--- src/rtl/jtpopeye_dma_pkg.sv ---
// Shared types and constants for the Popeye object DMA sequencer.
// JTPOPEYE_DMA_DBLBUF_EN widens the object buffer address by one bank bit.
package jtpopeye_pkg;

  localparam int OBJ_AW      = 10;
  localparam int DMA_DEF_LEN = 1024;

`ifdef JTPOPEYE_DMA_DBLBUF_EN
  localparam int OBJ_OUT_AW = OBJ_AW + 1;
`else
  localparam int OBJ_OUT_AW = OBJ_AW;
`endif

  typedef enum logic [2:0] {
    IDLE,
    REQ,
    XFER,
    FLUSH,
    REL
  } dma_state_e;

endpackage

--- src/rtl/jtpopeye_dma_if.sv ---
// Z80 bus arbitration and main-RAM DMA read port shared by the DMA and the CPU board.
interface jtpopeye_dma_if;
  import jtpopeye_pkg::*;

  logic              busrq_n;
  logic              busak_n;
  logic              dma_cs;
  logic [OBJ_AW-1:0] AD_DMA;
  logic [7:0]        DD_DMA;

  modport master (
    output busrq_n,
    output dma_cs,
    output AD_DMA,
    input  busak_n,
    input  DD_DMA
  );

  modport slave (
    input  busrq_n,
    input  dma_cs,
    input  AD_DMA,
    output busak_n,
    output DD_DMA
  );

endinterface

--- src/rtl/jtpopeye_dma.sv ---
// Object DMA: on each VB rise, grab the Z80 bus and copy DMA_LEN bytes of main RAM
// into the object buffer. Define JTPOPEYE_DMA_DBLBUF_EN for a ping-pong buffer with obj_bank.
module jtpopeye_dma
  import jtpopeye_pkg::*;
#(
  parameter int unsigned       DMA_LEN    = DMA_DEF_LEN,
  parameter logic [OBJ_AW-1:0] START_ADDR = 10'h000
) (
  input  logic                  clk,
  input  logic                  rst,
  input  logic                  cen,
  input  logic                  VB,
  jtpopeye_dma_if.master        bus,
  output logic                  obj_we,
  output logic [OBJ_OUT_AW-1:0] obj_addr,
  output logic [7:0]            obj_data,
`ifdef JTPOPEYE_DMA_DBLBUF_EN
  output logic                  obj_bank,
`endif
  output logic                  busy,
  output logic                  done,
  output logic                  overrun
);

  localparam logic [OBJ_AW-1:0] LAST_IDX = OBJ_AW'(DMA_LEN - 1);

  dma_state_e            state_q, state_d;
  logic                  vbl_q, vbl_d;
  logic [OBJ_AW-1:0]     cnt_q, cnt_d;
  logic                  busrq_n_q, busrq_n_d;
  logic                  dma_cs_q, dma_cs_d;
  logic [OBJ_AW-1:0]     ad_q, ad_d;
  logic                  obj_we_q, obj_we_d;
  logic [OBJ_OUT_AW-1:0] obj_addr_q, obj_addr_d;
  logic [7:0]            obj_data_q, obj_data_d;
  logic                  busy_q, busy_d;
  logic                  done_q, done_d;
  logic                  overrun_q, overrun_d;
`ifdef JTPOPEYE_DMA_DBLBUF_EN
  logic                  bank_q, bank_d;
`endif

  logic                  trig;
  logic [OBJ_AW-1:0]     wr_idx;

  assign trig = VB & ~vbl_q;

  always_ff @(posedge clk) begin
    if (rst) begin
      state_q    <= IDLE;
      vbl_q      <= 1'b0;
      cnt_q      <= '0;
      busrq_n_q  <= 1'b1;
      dma_cs_q   <= 1'b0;
      ad_q       <= START_ADDR;
      obj_we_q   <= 1'b0;
      obj_addr_q <= '0;
      obj_data_q <= '0;
      busy_q     <= 1'b0;
      done_q     <= 1'b0;
      overrun_q  <= 1'b0;
`ifdef JTPOPEYE_DMA_DBLBUF_EN
      bank_q     <= 1'b0;
`endif
    end else begin
      state_q    <= state_d;
      vbl_q      <= vbl_d;
      cnt_q      <= cnt_d;
      busrq_n_q  <= busrq_n_d;
      dma_cs_q   <= dma_cs_d;
      ad_q       <= ad_d;
      obj_we_q   <= obj_we_d;
      obj_addr_q <= obj_addr_d;
      obj_data_q <= obj_data_d;
      busy_q     <= busy_d;
      done_q     <= done_d;
      overrun_q  <= overrun_d;
`ifdef JTPOPEYE_DMA_DBLBUF_EN
      bank_q     <= bank_d;
`endif
    end
  end

  always_comb begin
    state_d    = state_q;
    vbl_d      = vbl_q;
    cnt_d      = cnt_q;
    busrq_n_d  = busrq_n_q;
    dma_cs_d   = dma_cs_q;
    ad_d       = ad_q;
    obj_we_d   = 1'b0;
    obj_addr_d = obj_addr_q;
    obj_data_d = obj_data_q;
    busy_d     = busy_q;
    done_d     = done_q;
    overrun_d  = overrun_q;
`ifdef JTPOPEYE_DMA_DBLBUF_EN
    bank_d     = bank_q;
`endif
    wr_idx     = '0;

    if (cen) begin
      vbl_d     = VB;
      done_d    = 1'b0;
      overrun_d = trig && (state_q != IDLE);

      unique case (state_q)
        IDLE: begin
          if (trig) begin
            state_d   = REQ;
            busy_d    = 1'b1;
            busrq_n_d = 1'b0;
          end
        end
        REQ: begin
          if (!bus.busak_n) begin
            state_d  = XFER;
            cnt_d    = '0;
            dma_cs_d = 1'b1;
          end
        end
        XFER: begin
          // Data on DD_DMA now belongs to the address issued on the previous cen.
          ad_d = START_ADDR + cnt_q;
          if (cnt_q != '0) begin
            obj_we_d = 1'b1;
            wr_idx   = cnt_q - OBJ_AW'(1);
          end
          cnt_d = cnt_q + OBJ_AW'(1);
          if (cnt_q == LAST_IDX) state_d = FLUSH;
        end
        FLUSH: begin
          obj_we_d  = 1'b1;
          wr_idx    = LAST_IDX;
          dma_cs_d  = 1'b0;
          busrq_n_d = 1'b1;
          state_d   = REL;
        end
        REL: begin
          if (bus.busak_n) begin
            state_d = IDLE;
            busy_d  = 1'b0;
            done_d  = 1'b1;
`ifdef JTPOPEYE_DMA_DBLBUF_EN
            bank_d  = ~bank_q;
`endif
          end
        end
        default: state_d = IDLE;
      endcase

      if (obj_we_d) begin
`ifdef JTPOPEYE_DMA_DBLBUF_EN
        obj_addr_d = {~bank_q, wr_idx};
`else
        obj_addr_d = wr_idx;
`endif
        obj_data_d = bus.DD_DMA;
      end
    end
  end

  assign bus.busrq_n = busrq_n_q;
  assign bus.dma_cs  = dma_cs_q;
  assign bus.AD_DMA  = ad_q;
  assign obj_we      = obj_we_q;
  assign obj_addr    = obj_addr_q;
  assign obj_data    = obj_data_q;
  assign busy        = busy_q;
  assign done        = done_q;
  assign overrun     = overrun_q;
`ifdef JTPOPEYE_DMA_DBLBUF_EN
  assign obj_bank    = bank_q;
`endif

endmodule

--- src/flat_wrapper.sv ---
// flat-port wrapper written by rule: the top's interface ports become plain ports
module jtpopeye_dma_flat import jtpopeye_pkg::*;
#(
  parameter int unsigned       DMA_LEN    = DMA_DEF_LEN,
  parameter logic [OBJ_AW-1:0] START_ADDR = 10'h000
)
  (clk, rst, cen, VB, obj_we, obj_addr, obj_data, busy, done, overrun, bus_busrq_n, bus_dma_cs, bus_AD_DMA, bus_busak_n, bus_DD_DMA);
  jtpopeye_dma_if bus_i ();
  input  logic clk;
  input  logic rst;
  input  logic cen;
  input  logic VB;
  output logic obj_we;
  output logic [OBJ_OUT_AW-1:0] obj_addr;
  output logic [7:0] obj_data;
  output logic busy;
  output logic done;
  output logic overrun;
  output wire logic [$bits(bus_i.busrq_n)-1:0] bus_busrq_n;
  output wire logic [$bits(bus_i.dma_cs)-1:0] bus_dma_cs;
  output wire logic [$bits(bus_i.AD_DMA)-1:0] bus_AD_DMA;
  input wire logic [$bits(bus_i.busak_n)-1:0] bus_busak_n;
  input wire logic [$bits(bus_i.DD_DMA)-1:0] bus_DD_DMA;
  assign bus_busrq_n = bus_i.busrq_n;
  assign bus_dma_cs = bus_i.dma_cs;
  assign bus_AD_DMA = bus_i.AD_DMA;
  assign bus_i.busak_n = bus_busak_n;
  assign bus_i.DD_DMA = bus_DD_DMA;
  jtpopeye_dma #(.DMA_LEN(DMA_LEN), .START_ADDR(START_ADDR)) u_core (.clk(clk), .rst(rst), .cen(cen), .VB(VB), .bus(bus_i), .obj_we(obj_we), .obj_addr(obj_addr), .obj_data(obj_data), .busy(busy), .done(done), .overrun(overrun));
endmodule
--- config.mk ---
export PLATFORM = asap7
export DESIGN_NAME = jtpopeye_dma_flat
export DESIGN_NICKNAME = d
export VERILOG_FILES = /design/src/rtl/jtpopeye_dma_pkg.sv /design/src/rtl/jtpopeye_dma_if.sv /design/src/rtl/jtpopeye_dma.sv /design/src/flat_wrapper.sv
export SDC_FILE = /design/constraint.sdc
export NUM_CORES = 1
export LEC_CHECK = 0
export BUFFER_PORTS_ARGS = -buffer_cell BUFx4_ASAP7_75t_R
export CAP_MARGIN = 20
export CORE_ASPECT_RATIO = 0.9
export CORE_MARGIN = 1
export CORE_UTILIZATION = 50
export CORNER = BC
export CTS_CLUSTER_SIZE = 40
export DETAILED_ROUTE_END_ITERATION = 6
export GPL_TIMING_DRIVEN = 0
export PLACE_DENSITY = 0.77
export SLEW_MARGIN = 20
export SYNTH_ARGS = -nofsm -noshare
export SYNTH_HDL_FRONTEND = slang
export SYNTH_SLANG_ARGS = --single-unit
--- constraint.sdc ---
# times in ps, capacitances in fF
create_clock -name clk -period 443 [get_ports clk]
set_input_delay 44.3 -clock clk [delete_from_list [all_inputs] [get_ports clk]]
set_output_delay 44.3 -clock clk [all_outputs]
set_load 0.5 [all_outputs]
--- asap7_excerpts/config.mk ---
# From asap7/config.mk (excerpt)
# The design's config.mk overrides what is set with ?=.
export DONT_USE_CELLS          = *x1p*_ASAP7* *xp*_ASAP7*
export DONT_USE_CELLS          += SDF* ICG*
export PLACE_DENSITY ?= 0.60
export MIN_ROUTING_LAYER       ?= M2
export MIN_CLK_ROUTING_LAYER   ?= M4
export MAX_ROUTING_LAYER       ?= M7
--- asap7_excerpts/tech.lef ---
# From asap7/lef/asap7_tech_1x_201209.lef (excerpt)
LAYER M1
  TYPE ROUTING ;
  DIRECTION VERTICAL ;
  PITCH 0.036 ;
  WIDTH 0.018 ;
END M1
LAYER M2
  TYPE ROUTING ;
  DIRECTION HORIZONTAL ;
  WIDTH 0.018 ;
  PITCH 0.045 0.036 ;
END M2
LAYER M3
  TYPE ROUTING ;
  DIRECTION VERTICAL ;
  PITCH 0.036 ;
  WIDTH 0.018 ;
END M3
LAYER M4
  TYPE ROUTING ;
  DIRECTION HORIZONTAL ;
  PITCH 0.048 ;
  WIDTH 0.024 ;
END M4
LAYER M5
  TYPE ROUTING ;
  DIRECTION VERTICAL ;
  PITCH 0.048 ;
  WIDTH 0.024 ;
END M5
LAYER M6
  TYPE ROUTING ;
  DIRECTION HORIZONTAL ;
  PITCH 0.064 ;
  WIDTH 0.032 ;
END M6
LAYER M7
  TYPE ROUTING ;
  DIRECTION VERTICAL ;
  PITCH 0.064 ;
  WIDTH 0.032 ;
  TYPE ROUTING ;
  DIRECTION VERTICAL ;
END M7
# From asap7/lef/asap7sc7p5t_28_R_1x_220121a.lef (excerpt)
SITE asap7sc7p5t
  CLASS CORE ;
  SIZE 0.054 BY 0.270 ;
END asap7sc7p5t
--- asap7_excerpts/setRC.tcl ---
# From asap7/setRC.tcl (excerpt)
# kohm/um and fF/um, for estimates until the routed wires are extracted.
set_layer_rc -layer M2 -resistance 4.62311E-02 -capacitance 1.84542E-01
set_layer_rc -layer M3 -resistance 3.63251E-02 -capacitance 1.53955E-01
set_layer_rc -layer M4 -resistance 2.03083E-02 -capacitance 1.89434E-01
set_layer_rc -layer M5 -resistance 1.93005E-02 -capacitance 1.71593E-01
set_layer_rc -layer M6 -resistance 1.18619E-02 -capacitance 1.76146E-01
set_layer_rc -layer M7 -resistance 1.25311E-02 -capacitance 1.47030E-01
set_wire_rc -signal -resistance 3.23151E-02 -capacitance 1.73323E-01
set_wire_rc -clock -resistance 5.13971E-02 -capacitance 1.44549E-01
--- asap7_excerpts/cells.lib ---
/* Excerpt of the cell library that the flow read, with its values unchanged. It holds, for a
   selection of cell families, the type with the most instances after synthesis of run 1. Some cells
   of the worst setup path after layout of run 1 are included. Delay tables are given for some arcs
   of that path. Of an arc's conditions, only those that set its delay on the path are kept. Units
   and nominal conditions, the same in each file, are given once. Other cells, attributes and tables
   are omitted. */
/* asap7/lib/NLDM/asap7sc7p5t_INVBUF_RVT_FF_nldm_220122.lib.gz */
library (asap7sc7p5t_INVBUF_RVT_FF_nldm_211120) {
  delay_model : table_lookup;
  capacitive_load_unit (1,ff);
  leakage_power_unit : "1pW";
  time_unit : "1ps";
  voltage_unit : "1V";
  input_threshold_pct_fall : 50;
  input_threshold_pct_rise : 50;
  nom_temperature : 0;
  nom_voltage : 0.77;
  output_threshold_pct_fall : 50;
  output_threshold_pct_rise : 50;
  slew_lower_threshold_pct_fall : 10;
  slew_lower_threshold_pct_rise : 10;
  slew_upper_threshold_pct_fall : 90;
  slew_upper_threshold_pct_rise : 90;
  operating_conditions (PVT_0P77V_0C) {
    process : 1;
    temperature : 0;
    voltage : 0.77;
  }
  cell (INVx1_ASAP7_75t_R) {
    area : 0.04374;
    leakage_power () {
      value : 32.6162;
    }
    pin (Y) {
      direction : output;
      function : "!A";
    }
    pin (A) {
      direction : input;
      capacitance : 0.683716;
    }
  }
}
/* asap7/lib/NLDM/asap7sc7p5t_OA_RVT_FF_nldm_211120.lib.gz */
library (asap7sc7p5t_OA_RVT_FF_nldm_211120) {
  lu_table_template (delay_template_7x7_x1) {
    variable_1 : input_net_transition;
    variable_2 : total_output_net_capacitance;
  }
  cell (OA211x2_ASAP7_75t_R) {
    area : 0.11664;
    leakage_power () {
      value : 109.87;
    }
    pin (Y) {
      direction : output;
      function : "(A1 * B * C) + (A2 * B * C)";
      timing () {
        related_pin : "B";
        timing_sense : positive_unate;
        timing_type : combinational;
        when : "(A1 * !A2 * C)";
        cell_rise (delay_template_7x7_x1) {
          index_1 ("5, 10, 20, 40, 80, 160, 320");
          index_2 ("1.44, 2.88, 5.76, 11.52, 23.04, 46.08, 92.16");
          values ( \
            "19.9853, 22.859, 27.6357, 35.9594, 51.4934, 81.8854, 142.439", \
            "21.0047, 23.8775, 28.6563, 36.9866, 52.5196, 82.9174, 143.468", \
            "23.1398, 26.0131, 30.7879, 39.1017, 54.6335, 85.0333, 145.587", \
            "26.4805, 29.3783, 34.2161, 42.6223, 58.17, 88.5883, 149.136", \
            "31.1731, 34.1676, 39.0616, 47.5133, 63.1819, 93.7542, 154.264", \
            "36.3598, 39.571, 44.6272, 53.0895, 68.7343, 99.3143, 159.993", \
            "40.5788, 44.1709, 49.7275, 58.5501, 74.2858, 104.497, 165.414" \
          );
        }
      }
    }
    pin (A1) {
      direction : input;
      capacitance : 0.541166;
    }
    pin (A2) {
      direction : input;
      capacitance : 0.570419;
    }
    pin (B) {
      direction : input;
      capacitance : 0.437017;
    }
    pin (C) {
      direction : input;
      capacitance : 0.447261;
    }
  }
}
/* asap7/lib/NLDM/asap7sc7p5t_SIMPLE_RVT_FF_nldm_211120.lib.gz */
library (asap7sc7p5t_SIMPLE_RVT_FF_nldm_250407) {
  lu_table_template (delay_template_7x7) {
    variable_1 : input_net_transition;
    variable_2 : total_output_net_capacitance;
  }
  cell (AND3x1_ASAP7_75t_R) {
    area : 0.08748;
    cell_leakage_power : 64.4823;
    leakage_power () {
      value : 64.4823;
    }
    pin (Y) {
      direction : output;
      function : "(A * B * C)";
    }
    pin (A) {
      direction : input;
      capacitance : 0.653322;
    }
    pin (B) {
      direction : input;
      capacitance : 0.612447;
    }
    pin (C) {
      direction : input;
      capacitance : 0.645417;
    }
  }
  cell (AND4x1_ASAP7_75t_R) {
    area : 0.10206;
    pin (Y) {
      direction : output;
      function : "(A * B * C * D)";
      timing () {
        related_pin : "C";
        timing_sense : positive_unate;
        timing_type : combinational;
        cell_rise (delay_template_7x7) {
          index_1 ("5, 10, 20, 40, 80, 160, 320");
          index_2 ("0.72, 1.44, 2.88, 5.76, 11.52, 23.04, 46.08");
          values ( \
            "21.228, 24.1138, 28.9572, 37.3467, 52.886, 83.1932, 143.601", \
            "21.9798, 24.868, 29.7015, 38.0986, 53.6316, 83.9564, 144.355", \
            "23.4164, 26.2972, 31.1271, 39.5331, 55.0666, 85.3881, 145.799", \
            "25.615, 28.5882, 33.5261, 42.048, 57.6613, 87.979, 148.364", \
            "29.1102, 32.1489, 37.1619, 45.7675, 61.5482, 92.0354, 152.426", \
            "34.3787, 37.5717, 42.7477, 51.4943, 67.2519, 97.8454, 158.496", \
            "41.9928, 45.6135, 51.1884, 60.309, 76.4172, 107.058, 167.746" \
          );
        }
      }
    }
    pin (A) {
      direction : input;
      capacitance : 0.65759;
    }
    pin (B) {
      direction : input;
      capacitance : 0.613859;
    }
    pin (C) {
      direction : input;
      capacitance : 0.612111;
    }
    pin (D) {
      direction : input;
      capacitance : 0.630056;
    }
  }
}
/* asap7/lib/NLDM/asap7sc7p5t_SEQ_RVT_FF_nldm_220123.lib */
library (asap7sc7p5t_SEQ_RVT_FF_nldm_220123) {
  cell (DFFHQNx1_ASAP7_75t_R) {
    area : 0.2916;
    leakage_power () {
      value : 150.698;
    }
    pin (QN) {
      direction : output;
      function : "IQN";
    }
    pin (CLK) {
      direction : input;
      capacitance : 0.52201;
    }
    pin (D) {
      direction : input;
      capacitance : 0.62135;
    }
    ff (IQN,IQNN) {
      clocked_on : "CLK";
      next_state : "!D";
    }
  }
}
# --- Cells and area after synthesis of run 1, for the excerpt's cell types ---
synth_cells_by_type:
  columns: ["cell", "n", "total_area_um2"]
  rows:
  - ["DFFHQNx1", 48, 13.997]
  - ["INVx1", 45, 1.968]
  - ["OA211x2", 23, 2.683]
  - ["AND3x1", 17, 1.487]
  - ["AND4x1", 8, 0.816]
  - ["other types (25)", 124, 13.516]
  - ["total", 265, 34.467]

# --- Worst setup path after layout of run 1, arc by arc ---
# Loads are pin plus wire capacitance. Wire resistance can move a delay away from a plain table lookup.
layout_path_start:
  path_type: "register to register"
  launch_clk_at_ps: 41.0
layout_path_arcs:
  columns: ["cell", "arc", "edges", "wire_delay_in_ps", "in_slew_ps", "load_fF", "cell_delay_ps", "t_out_ps"]
  rows:
  - ["DFFHQNx1", "CLK to QN", "rise to rise", 0.0, 30.8, 6.26, 59.0, 100.0]
  - ["AND4x1", "D to Y", "rise to rise", 0.4, 45.9, 1.38, 27.6, 127.9]
  - ["BUFx6f", "A to Y", "rise to rise", 0.1, 14.8, 6.67, 15.9, 143.9]
  - ["AND4x1", "C to Y", "rise to rise", 0.7, 10.6, 1.94, 26.6, 171.2]
  - ["AO21x2", "A2 to Y", "rise to rise", 0.1, 18.5, 6.12, 25.6, 196.9]
  - ["BUFx6f", "A to Y", "rise to rise", 0.9, 23.6, 10.54, 19.7, 217.5]
  - ["OR2x2", "B to Y", "rise to rise", 1.0, 15.2, 0.51, 15.0, 233.5]
  - ["OA211x2", "B to Y", "rise to rise", 0.0, 5.3, 0.78, 18.7, 252.2]
layout_capture:
  t_arrival_ps: 252.3
  required_time_ps: 477.9
  setup_slack_ps: 225.6

==> flow_summary.json, run 1 <==
{
  "fmax_mhz": 4600,
  "initial_core_util": 0.524,
  "grt.total_usage": 0.0742,
  "ctsHoldBuffers": 0,
  "start_kind": "flip-flop",
  "clk_path_buf_depth": 2,
  "synth.distinct_cells": 30,
  "gp_congestion": 0.517,
  "n_antenna_cell": 0,
  "dr.pass1.iters": 2,
  "setup_viol": 0,
  "timing_worst_slew_pin_value_ps": 54.7,
  "ir_worst_vdd_mv": 2.33,
  "core_area_sq_um": 65.7,
  "ios": 47,
  "maxCapViolCount": 0,
  "crit_arrival_ps": 252,
  "cts_setup_buffers": 0,
  "post_dp_cell_area_sq_um": 40.8,
  "r2r_setup_slack_ps": 226,
  "wl_um": 623,
  "grt_pass1_wl_um": 1020,
  "htreeDepth": 2,
  "synth_area_sq_um": 34.5,
  "final_max_slew_viol_count": 0,
  "cp_slowest_stage_delay_ps": 59,
  "drt_iter0_markers": 50,
  "cts.sink_count": 48,
  "ys_seq_area_frac": 0.406,
  "crit_required_ps": 478,
  "grt_overflow": 0,
  "tritoncts": "done",
  "clock_latency_ps": 41,
  "relSlewSlack": 0.829,
  "rows": 28,
  "fill_cells": 363,
  "path_clk_slew_ps": 32,
  "finalInstanceArea_sq_um": 41.5,
  "grt_pass1_vias": 2288,
  "regArea_sq_um": 14.0,
  "mostFrequentLayoutCells": "DFFHQNx1 (48), BUFx4 (46), INVx1 (45), OA211x2 (23)",
  "die_h_um": 9.88,
  "grt_max_degree": 15,
  "postRouteAntennaNets": 0,
  "fin_util": 0.632,
  "ys_warn_count": 1,
  "crit_slowest_cell": "DFFHQNx1",
  "min_period_ps": 217,
  "rsz0062_at_grt": "false",
  "syn_avg_cell_area_sq_um": 0.130,
  "crit_path_end_kind": "flip-flop",
  "fin_skew_ps": 3.75,
  "power.density_nw_per_um2": 7180,
  "hold_slack_ps": 16.4,
  "vias": 2462,
  "fin_setup_tns_ps": 0,
  "synth_nets": 278,
  "timing.final.crit_share": 0.491,
  "drt-wirelength-per-cell_um": 1.66,
  "cp_max_fo": 10,
  "io_buffers": 46,
  "die_area_sq_um": 106,
  "ys_ff_latch": 48,
  "syn_to_final_growth_pct": 20.5,
  "fin_nets": 331,
  "drcViolationCount": 0,
  "synthCells": 265,
  "status": "finished clean",
  "numCtsBuffers": 5,
  "critPathKind": "reg -> reg",
  "layout_commonest_cell": "DFFHQNx1",
  "p_leak_nw": 29.8,
  "cts_root_buf": "BUFx2",
  "viasPerCell": 6.57,
  "dp.final_hpwl_um": 466,
  "path_cells": "AND4x1, BUFx6f, AND4x1, AO21x2, BUFx6f, OR2x2, OA211x2",
  "cts-resized-gates": 0,
  "min_path_type": "in -> reg",
  "multi_input_area_sq_um": 16.8,
  "finalHoldViolations": 0,
  "drive_above_1_share": 0.426,
  "die_w_um": 10.8
}
==> state kept, by name (all words and copies together) (netlist names) <==
name                count
u_core.obj_addr        10
u_core.busy             1
u_core.cnt_q           10
u_core.obj_data         8
u_core.done             1
u_core.overrun          1
u_core.vbl_q            1
u_core.bus.AD_DMA      10
u_core.bus.busrq_n      1
u_core.state_q          3
u_core.obj_we           1
u_core.bus.dma_cs       1
==> final cells by class <==
class / count / area share
sequential: 48 / 0.337
clock inverter: 1 / 0.00176
inverter: 45 / 0.0474
clock buffer: 7 / 0.0161
buffer: 18 / 0.0414
multi-input combinational: 154 / 0.404
tap: 56 / 0.0393
timing repair buffer: 46 / 0.113
==> cells in the mapped netlist <==
master / count / area, sq um
BUFx2: 10 / 0.729
AO21x1: 6 / 0.525
AO211x2: 1 / 0.233
AND4x1: 8 / 0.816
NAND2x1: 17 / 1.49
AOI21x1: 5 / 0.583
OR4x1: 3 / 0.306
AND3x1: 17 / 1.49
AO221x1: 1 / 0.146
AND2x2: 10 / 0.875
OR2x2: 8 / 0.700
INVx1: 45 / 1.97
XNOR2x2: 5 / 0.802
AOI211x1: 8 / 1.40
OA21x2: 5 / 0.510
NOR2x1: 4 / 0.350
BUFx3: 3 / 0.262
AND4x2: 2 / 0.233
XOR2x2: 4 / 0.642
DFFHQNx1: 48 / 14.0
OR2x4: 5 / 0.583
AO21x2: 1 / 0.102
OAI21x1: 6 / 0.700
AO22x1: 1 / 0.131
OR3x1: 9 / 0.787
OAI22x1: 1 / 0.146
BUFx6f: 5 / 0.729
OA211x2: 23 / 2.68
OR5x1: 3 / 0.350
AOI221x1: 1 / 0.204
==> worst max-delay path: cells and delay by family, from the launching register on <==
family / cells / cell delay [ps]
buffers and inverters: 2 / 36
DFF: 1 / 59
AOI/OAI and AO/OA: 2 / 44
and+or+nand+nor: 3 / 69
==> cells by family (layout without fill, tap and decap cells) <==
| logic type | count (synthesis) | in the layout | share of synthesized area |
|---|---|---|---|
| flip-flops | 48 | 48 | 0.406 |
| AO/OA/AOI/OAI | 59 | 59 | 0.214 |
| XOR/XNOR | 9 | 9 | 0.0419 |
| AND/OR/NAND/NOR | 86 | 86 | 0.231 |
| buffers and inverters | 63 | 117 | 0.107 |
==> worst paths after layout <==
path                                                startpoint                               to  depth (start not counted)
worst max register to register    u_core.cnt_q[3]$_SDFFE_PP0P_  u_core.obj_data[6]$_SDFFE_PP0P_                          7
worst max-delay path              u_core.cnt_q[3]$_SDFFE_PP0P_  u_core.obj_data[6]$_SDFFE_PP0P_                          7
worst min register to register  u_core.bus.dma_cs$_SDFFE_PP0P_   u_core.bus.dma_cs$_SDFFE_PP0P_                          1
worst min-delay path                                       rst  u_core.obj_addr[0]$_SDFFE_PP0P_                          2
==> routing by layer <==
layer  vias up  track usage  routed length (um)
M6           0            0                   0
M1         995            -                   -
M2        1307        0.175                 260
M3         130        0.143                 291
M7           -            0                   0
M5           0       0.0202                  19
M4          30       0.0245                  52
==> through the flow <==
stage / total power, mW / std cells / setup slack [ps]
3_5_place_dp: 0.216 / 367 / 224
2_1_floorplan: 0.204 / 265 / 236
3_3_place_gp: 0.216 / 367 / 226
4_1_cts: 0.299 / 375 / 225
5_1_grt: 0.305 / 375 / 219
6_report: 0.298 / 375 / 226
==> power breakdown <==
part           switching [mW]  leakage (nW)  internal, mW
clock network          0.0532         0.538        0.0350
registers             0.00233          7.87         0.169
logic                  0.0184          21.4        0.0204
Note: power is estimated with default switching activity, not from simulation.
==> inputs of run 2 (changes only) <==
--- a/config.mk
+++ b/config.mk
@@ -14,7 +14,7 @@
 export CTS_CLUSTER_SIZE = 40
 export DETAILED_ROUTE_END_ITERATION = 6
 export GPL_TIMING_DRIVEN = 0
-export PLACE_DENSITY = 0.77
+export PLACE_DENSITY = 0.79
 export SLEW_MARGIN = 20
 export SYNTH_ARGS = -nofsm -noshare
 export SYNTH_HDL_FRONTEND = slang
==> constraint.sdc (replaced) <==
# times in ps, capacitances in fF
create_clock -name clk -period 200 [get_ports clk]
set_input_delay 20 -clock clk [delete_from_list [all_inputs] [get_ports clk]]
set_output_delay 20 -clock clk [all_outputs]
set_load 0.5 [all_outputs]
==> run 2 against run 1 <==
  * Die area unchanged
  * Register-to-register slack got worse by 220 ps
  * Flip-flop and latch count unchanged
  * Clock power increased by 100%
  * Largest power group unchanged
==> flow_summary.json, run 2 (synthesized netlist as in run 1, its figures left out) <==
{
  "status": "finished clean",
  "cp_num_buf_inv": 2,
  "grt_pass1_vias": 2297,
  "die_w_um": 10.8,
  "drive_above_1_share": 0.467,
  "r2r_setup_slack_ps": 2,
  "initial_core_util": 0.524,
  "cp_max_fo": 10,
  "timing.final.crit_share": 0.989,
  "grt_overflow": 0,
  "drt-wirelength-per-cell_um": 1.64,
  "vias": 2479,
  "finalHoldViolations": 0,
  "die_area_sq_um": 106,
  "mostFrequentLayoutCells": "DFFHQNx1 (47), BUFx4 (46), INVx1 (45), OA211x2 (23), BUFx3 (20)",
  "grt.total_usage": 0.0757,
  "cts.sink_count": 48,
  "core_area_sq_um": 65.7,
  "fin_nets": 348,
  "crit_slowest_cell": "DFFHQNx1",
  "start_kind": "flip-flop",
  "path_clk_slew_ps": 33,
  "viasPerCell": 6.32,
  "syn_to_final_growth_pct": 26.0,
  "ios": 47,
  "dp.final_hpwl_um": 468,
  "clock_latency_ps": 42,
  "layout_commonest_cell": "DFFHQNx1",
  "final_max_slew_viol_count": 0,
  "cts_root_buf": "BUFx2",
  "cp_slowest_stage_delay_ps": 43,
  "fin_util": 0.661,
  "wl_m3_um": 310,
  "rows": 28,
  "crit_arrival_ps": 232,
  "maxCapViolCount": 0,
  "critPathKind": "reg -> reg",
  "place_ws_ps": -18.0,
  "setup_viol": 0,
  "relSlewSlack": 0.848,
  "fin_ws_ps": 2.18,
  "path_cells": "BUFx6f, AND4x2, AND4x1, AO21x2, BUFx6f, OR2x6, OA211x2",
  "clk_path_buf_depth": 2,
  "crit_path_end_kind": "flip-flop",
  "wl_um": 642,
  "fin_skew_ps": 5.36,
  "routed-wl-m4_um": 56,
  "fin_setup_tns_ps": 0,
  "min_path_type": "in -> reg",
  "min_period_ps": 198,
  "numCtsBuffers": 5,
  "timing.critical_path.mode_cell": "BUFx6f",
  "power.density_nw_per_um2": 14900,
  "crit_required_ps": 234,
  "n_antenna_cell": 0,
  "ir_worst_vdd_mv": 3.36,
  "tritoncts": "done",
  "postRouteAntennaNets": 0,
  "htreeDepth": 2,
  "die_h_um": 9.88,
  "drt-m2-wl_um": 250,
  "timing_worst_slew_pin_value_ps": 48.5,
  "grt_max_degree": 15,
  "dr.pass1.iters": 4,
  "grt_pass1_wl_um": 1040,
  "cp_top_family": "simple AND/OR/NAND/NOR gates",
  "drcViolationCount": 0,
  "rsz0062_at_grt": "true",
  "gp_congestion": 0.520,
  "io_buffers": 46,
  "p_leak_nw": 33.0,
  "fmax_mhz": 5060,
  "drt_iter0_markers": 84
}
## run 2: timing repair
item                                    CTS  global route
endpoints found under the setup margin   12            17
setup buffers                            15             3
resized for setup                         7             6
hold endpoints to repair                  1             1
hold buffers                              1             1
pin swaps                                 6             9
## run 2: per-layer routing
layer / vias to the layer above / GRT usage / share of wire
M6: 0 / 0 / 0
M3: 137 / 0.144 / 0.48
M5: 0 / 0.0265 / 0.040
M2: 1278 / 0.174 / 0.39
M4: 35 / 0.0257 / 0.087
M7: - / 0 / 0
M1: 1029 / - / -
## run 2: metrics by stage
step	cells	area [sq um]	power [mW]	hold WS, ps
floorplan	265	34.5	0.452	16.7
global placement	367	40.8	0.479	36.2
global route	392	43.4	0.662	0.212
detailed placement	367	40.8	0.479	36.4
finish	392	43.4	0.648	1.67
CTS	391	43.2	0.649	1.04
## run 2: final timing paths
kind                                     endpoint  cells past startpoint                           start
setup / recovery  u_core.obj_data[2]$_SDFFE_PP0P_                      7    u_core.cnt_q[4]$_SDFFE_PP0P_
hold / removal          u_core.vbl_q$_SDFFE_PP0P_                      2                              VB
setup reg to reg  u_core.obj_data[2]$_SDFFE_PP0P_                      7    u_core.cnt_q[4]$_SDFFE_PP0P_
hold reg to reg    u_core.bus.dma_cs$_SDFFE_PP0P_                      1  u_core.bus.dma_cs$_SDFFE_PP0P_
## run 2: layout make-up
| type | count | area, sq um |
|---|---|---|
| Buffer | 15 | 1.39 |
| Clock buffer | 7 | 0.598 |
| Clock inverter | 1 | 0.0729 |
| Fill cell | 339 | 22.3 |
| Inverter | 45 | 1.97 |
| Multi-Input combinational cell | 154 | 17.2 |
| Sequential cell | 48 | 14.0 |
| Tap cell | 56 | 1.63 |
| Timing Repair Buffer | 66 | 6.59 |
## run 2: power breakdown
group	total (mW)	internal [mW]	switching, mW
clock network	0.179	0.0610	0.118
registers	0.379	0.374	0.00547
logic	0.0898	0.0475	0.0423
==> inputs of run 3 (changes only) <==
--- a/config.mk
+++ b/config.mk
@@ -11,10 +11,11 @@
 export CORE_MARGIN = 1
 export CORE_UTILIZATION = 50
 export CORNER = BC
-export CTS_CLUSTER_SIZE = 40
+export CTS_CLUSTER_SIZE = 10
 export DETAILED_ROUTE_END_ITERATION = 6
 export GPL_TIMING_DRIVEN = 0
 export PLACE_DENSITY = 0.79
+export REMOVE_ABC_BUFFERS = 1
 export SLEW_MARGIN = 20
 export SYNTH_ARGS = -nofsm -noshare
 export SYNTH_HDL_FRONTEND = slang
==> run 3 against run 2 <==
  * Highest routed layer unchanged
  * Cell count is 3.3% lower
  * Setup slack worse by 1.8 ps
  * Critical endpoint is now u_core.obj_addr[8]$_SDFFE_PP0P_
  * Final area is 2.4% lower
  * Register-to-register slack worse by 2 ps
  * Global-route usage is 0.093 points lower
  * Largest cell class unchanged
  * Die area stayed put
  * Critical path type unchanged
  * Sequential share of layout area is 1.1 points higher
  * Clock-buffer cell count stayed put
==> flow_summary.json, run 3 (synthesized netlist as in run 1, its figures left out) <==
{
  "status": "finished clean",
  "die_w_um": 10.8,
  "critPathKind": "reg -> reg",
  "timing.final.crit_share": 0.998,
  "drcViolationCount": 0,
  "core_area_sq_um": 65.7,
  "fin_skew_ps": 4.69,
  "relSlewSlack": 0.625,
  "path_cells": "AND4x2, AND4x1, AOI21x1, BUFx6f, NAND2x1, OA211x2",
  "hp-start": "bus_busak_n",
  "crit_arrival_ps": 234,
  "grt_pass1_vias": 2324,
  "intPower_mw": 0.556,
  "maxCapViolCount": 0,
  "pwr-share-comb": 0.112,
  "layout_commonest_cell": "BUFx4",
  "n_antenna_cell": 0,
  "p_leak_nw": 31.3,
  "vias": 2472,
  "dp.cells": 349,
  "min_period_ps": 200,
  "initial_core_util": 0.524,
  "r2r_cells": 6,
  "finalInstanceArea_sq_um": 42.4,
  "grt_overflow": 0,
  "hold_slack_ps": 1.43,
  "swShare": 0.235,
  "fmax_mhz": 5010,
  "die_area_sq_um": 106,
  "holdPathStages": 3,
  "crit_path_end_kind": "flip-flop",
  "viasPerCell": 6.52,
  "htreeDepth": 2,
  "rsz0062_at_grt": "true",
  "grt_pass1_wl_um": 1030,
  "gp_congestion": 0.508,
  "min_path_type": "in -> reg",
  "power.density_nw_per_um2": 17200,
  "fin_nets": 335,
  "cp_slowest_stage_delay_ps": 57,
  "grt_max_degree": 29,
  "cp_max_fo": 13,
  "cts_root_buf": "BUFx2",
  "drt-wirelength-per-cell_um": 1.68,
  "ios": 47,
  "dp.final_hpwl_um": 420,
  "postRouteAntennaNets": 0,
  "path_clk_slew_ps": 33,
  "setup_viol": 0,
  "clock_latency_ps": 43,
  "cts.sink_count": 48,
  "drive_above_1_share": 0.477,
  "r2r_setup_slack_ps": 0.4,
  "crit_slowest_cell": "DFFHQNx2",
  "switchingPower_mw": 0.171,
  "final_cells": 379,
  "tritoncts": "done",
  "finalHoldViolations": 0,
  "dr.pass1.iters": 2,
  "r2r-end": "u_core.obj_addr[8]$_SDFFE_PP0P_",
  "grt.total_usage": 0.0747,
  "rows": 28,
  "wl_um": 636,
  "crit_required_ps": 234,
  "syn_to_final_growth_pct": 23.0,
  "hold_path_end": "u_core.bus.dma_cs$_SDFFE_PP0P_",
  "ir_worst_vdd_mv": 6.55,
  "power_mw": 0.727,
  "io_buffers": 46,
  "die_h_um": 9.88,
  "pwr-share-clk": 0.361,
  "numCtsBuffers": 5,
  "seq_power_share": 0.526,
  "mostFrequentLayoutCells": "BUFx4 (46), INVx1 (44), DFFHQNx1 (38), OA211x2 (23), BUFx3 (18)",
  "post_dp_cell_area_sq_um": 39.1,
  "start_kind": "flip-flop",
  "final_max_slew_viol_count": 0,
  "drt_iter0_markers": 89,
  "clk_path_buf_depth": 2,
  "reg2reg_from": "u_core.cnt_q[5]$_SDFFE_PP0P_",
  "timing_worst_slew_pin_value_ps": 120
}
-- run 3: changes by cell type in the layout (fill, tap and decap cells not counted), sizes merged --
cell | before | now
AO21 | 7 | 8
AND4 | 10 | 11
BUF | 88 | 73
-- run 3: power by group through the flow --
| stage | combinational, mW | clock, mW | sequential (mW) |
|---|---|---|---|
| 2_1_floorplan | 0.0507 | 0 | 0.396 |
| 3_3_place_gp | 0.0778 | 0 | 0.397 |
| 3_5_place_dp | 0.0781 | 0 | 0.397 |
| 4_1_cts | 0.0818 | 0.264 | 0.383 |
| 5_1_grt | 0.0854 | 0.273 | 0.384 |
| 6_report | 0.0818 | 0.263 | 0.383 |
-- run 3: worst max-delay path by stage --
stage,slack (ps),start,cells after the start,to
final,0.4,u_core.cnt_q[5]$_SDFFE_PP0P_,6,u_core.obj_addr[8]$_SDFFE_PP0P_
after global routing,-4,u_core.cnt_q[5]$_SDFFE_PP0P_,5,u_core.obj_data[4]$_SDFFE_PP0P_
after CTS,-0.3,u_core.cnt_q[5]$_SDFFE_PP0P_,5,u_core.obj_data[2]$_SDFFE_PP0P_
after detailed placement,-41,u_core.cnt_q[0]$_SDFFE_PP0P_,5,u_core.obj_data[1]$_SDFFE_PP0P_
after global placement,-41,u_core.cnt_q[0]$_SDFFE_PP0P_,5,u_core.obj_data[1]$_SDFFE_PP0P_
after floorplan,-24,u_core.cnt_q[0]$_SDFFE_PP0P_,5,u_core.obj_data[0]$_SDFFE_PP0P_
-- run 3: layout make-up --
cell class	count	area, sq um
sequential	48	14.1
multi-input combinational	156	17.0
fill	331	23.3
tap	56	1.63
timing repair buffer	66	6.49
inverter	45	1.98
clock inverter	1	0.0729
clock buffer	7	1.04
-- run 3: repair_timing --
action                                 in CTS  in global routing
endpoints found under the hold margin      11                  0
pin swaps                                   1                  2
gates resized for setup                    15                  1
setup endpoints to repair                  35                 16
setup buffers                              13                  6
hold buffers                                1                  0
gates cloned                                2                  0
-- run 3: stage by stage --
stage | TNS (ps) | utilization | setup WS [ps]
after floorplan | -283 | - | -24.4
after global placement | -743 | 0.594 | -41.1
after detailed placement | -741 | 0.594 | -41.5
after CTS | -0.326 | 0.637 | -0.326
after global routing | -18.9 | 0.645 | -3.66
final | 0 | 0.645 | 0.422
-- run 3: layer usage --
layer / wire, um / GRT usage
M3: 300 / 0.148
M6: 0 / 0
M5: 19 / 0.0217
M4: 61 / 0.0260
M2: 255 / 0.168
M7: 0 / 0
-- run 3: critical path: cells and delay by family (launching register included) --
kind | cells | cell delay, ps
flip-flops | 1 | 57
AND/OR/NAND/NOR | 3 | 77
AO/OA/AOI/OAI | 2 | 33
buffers and inverters | 1 | 19
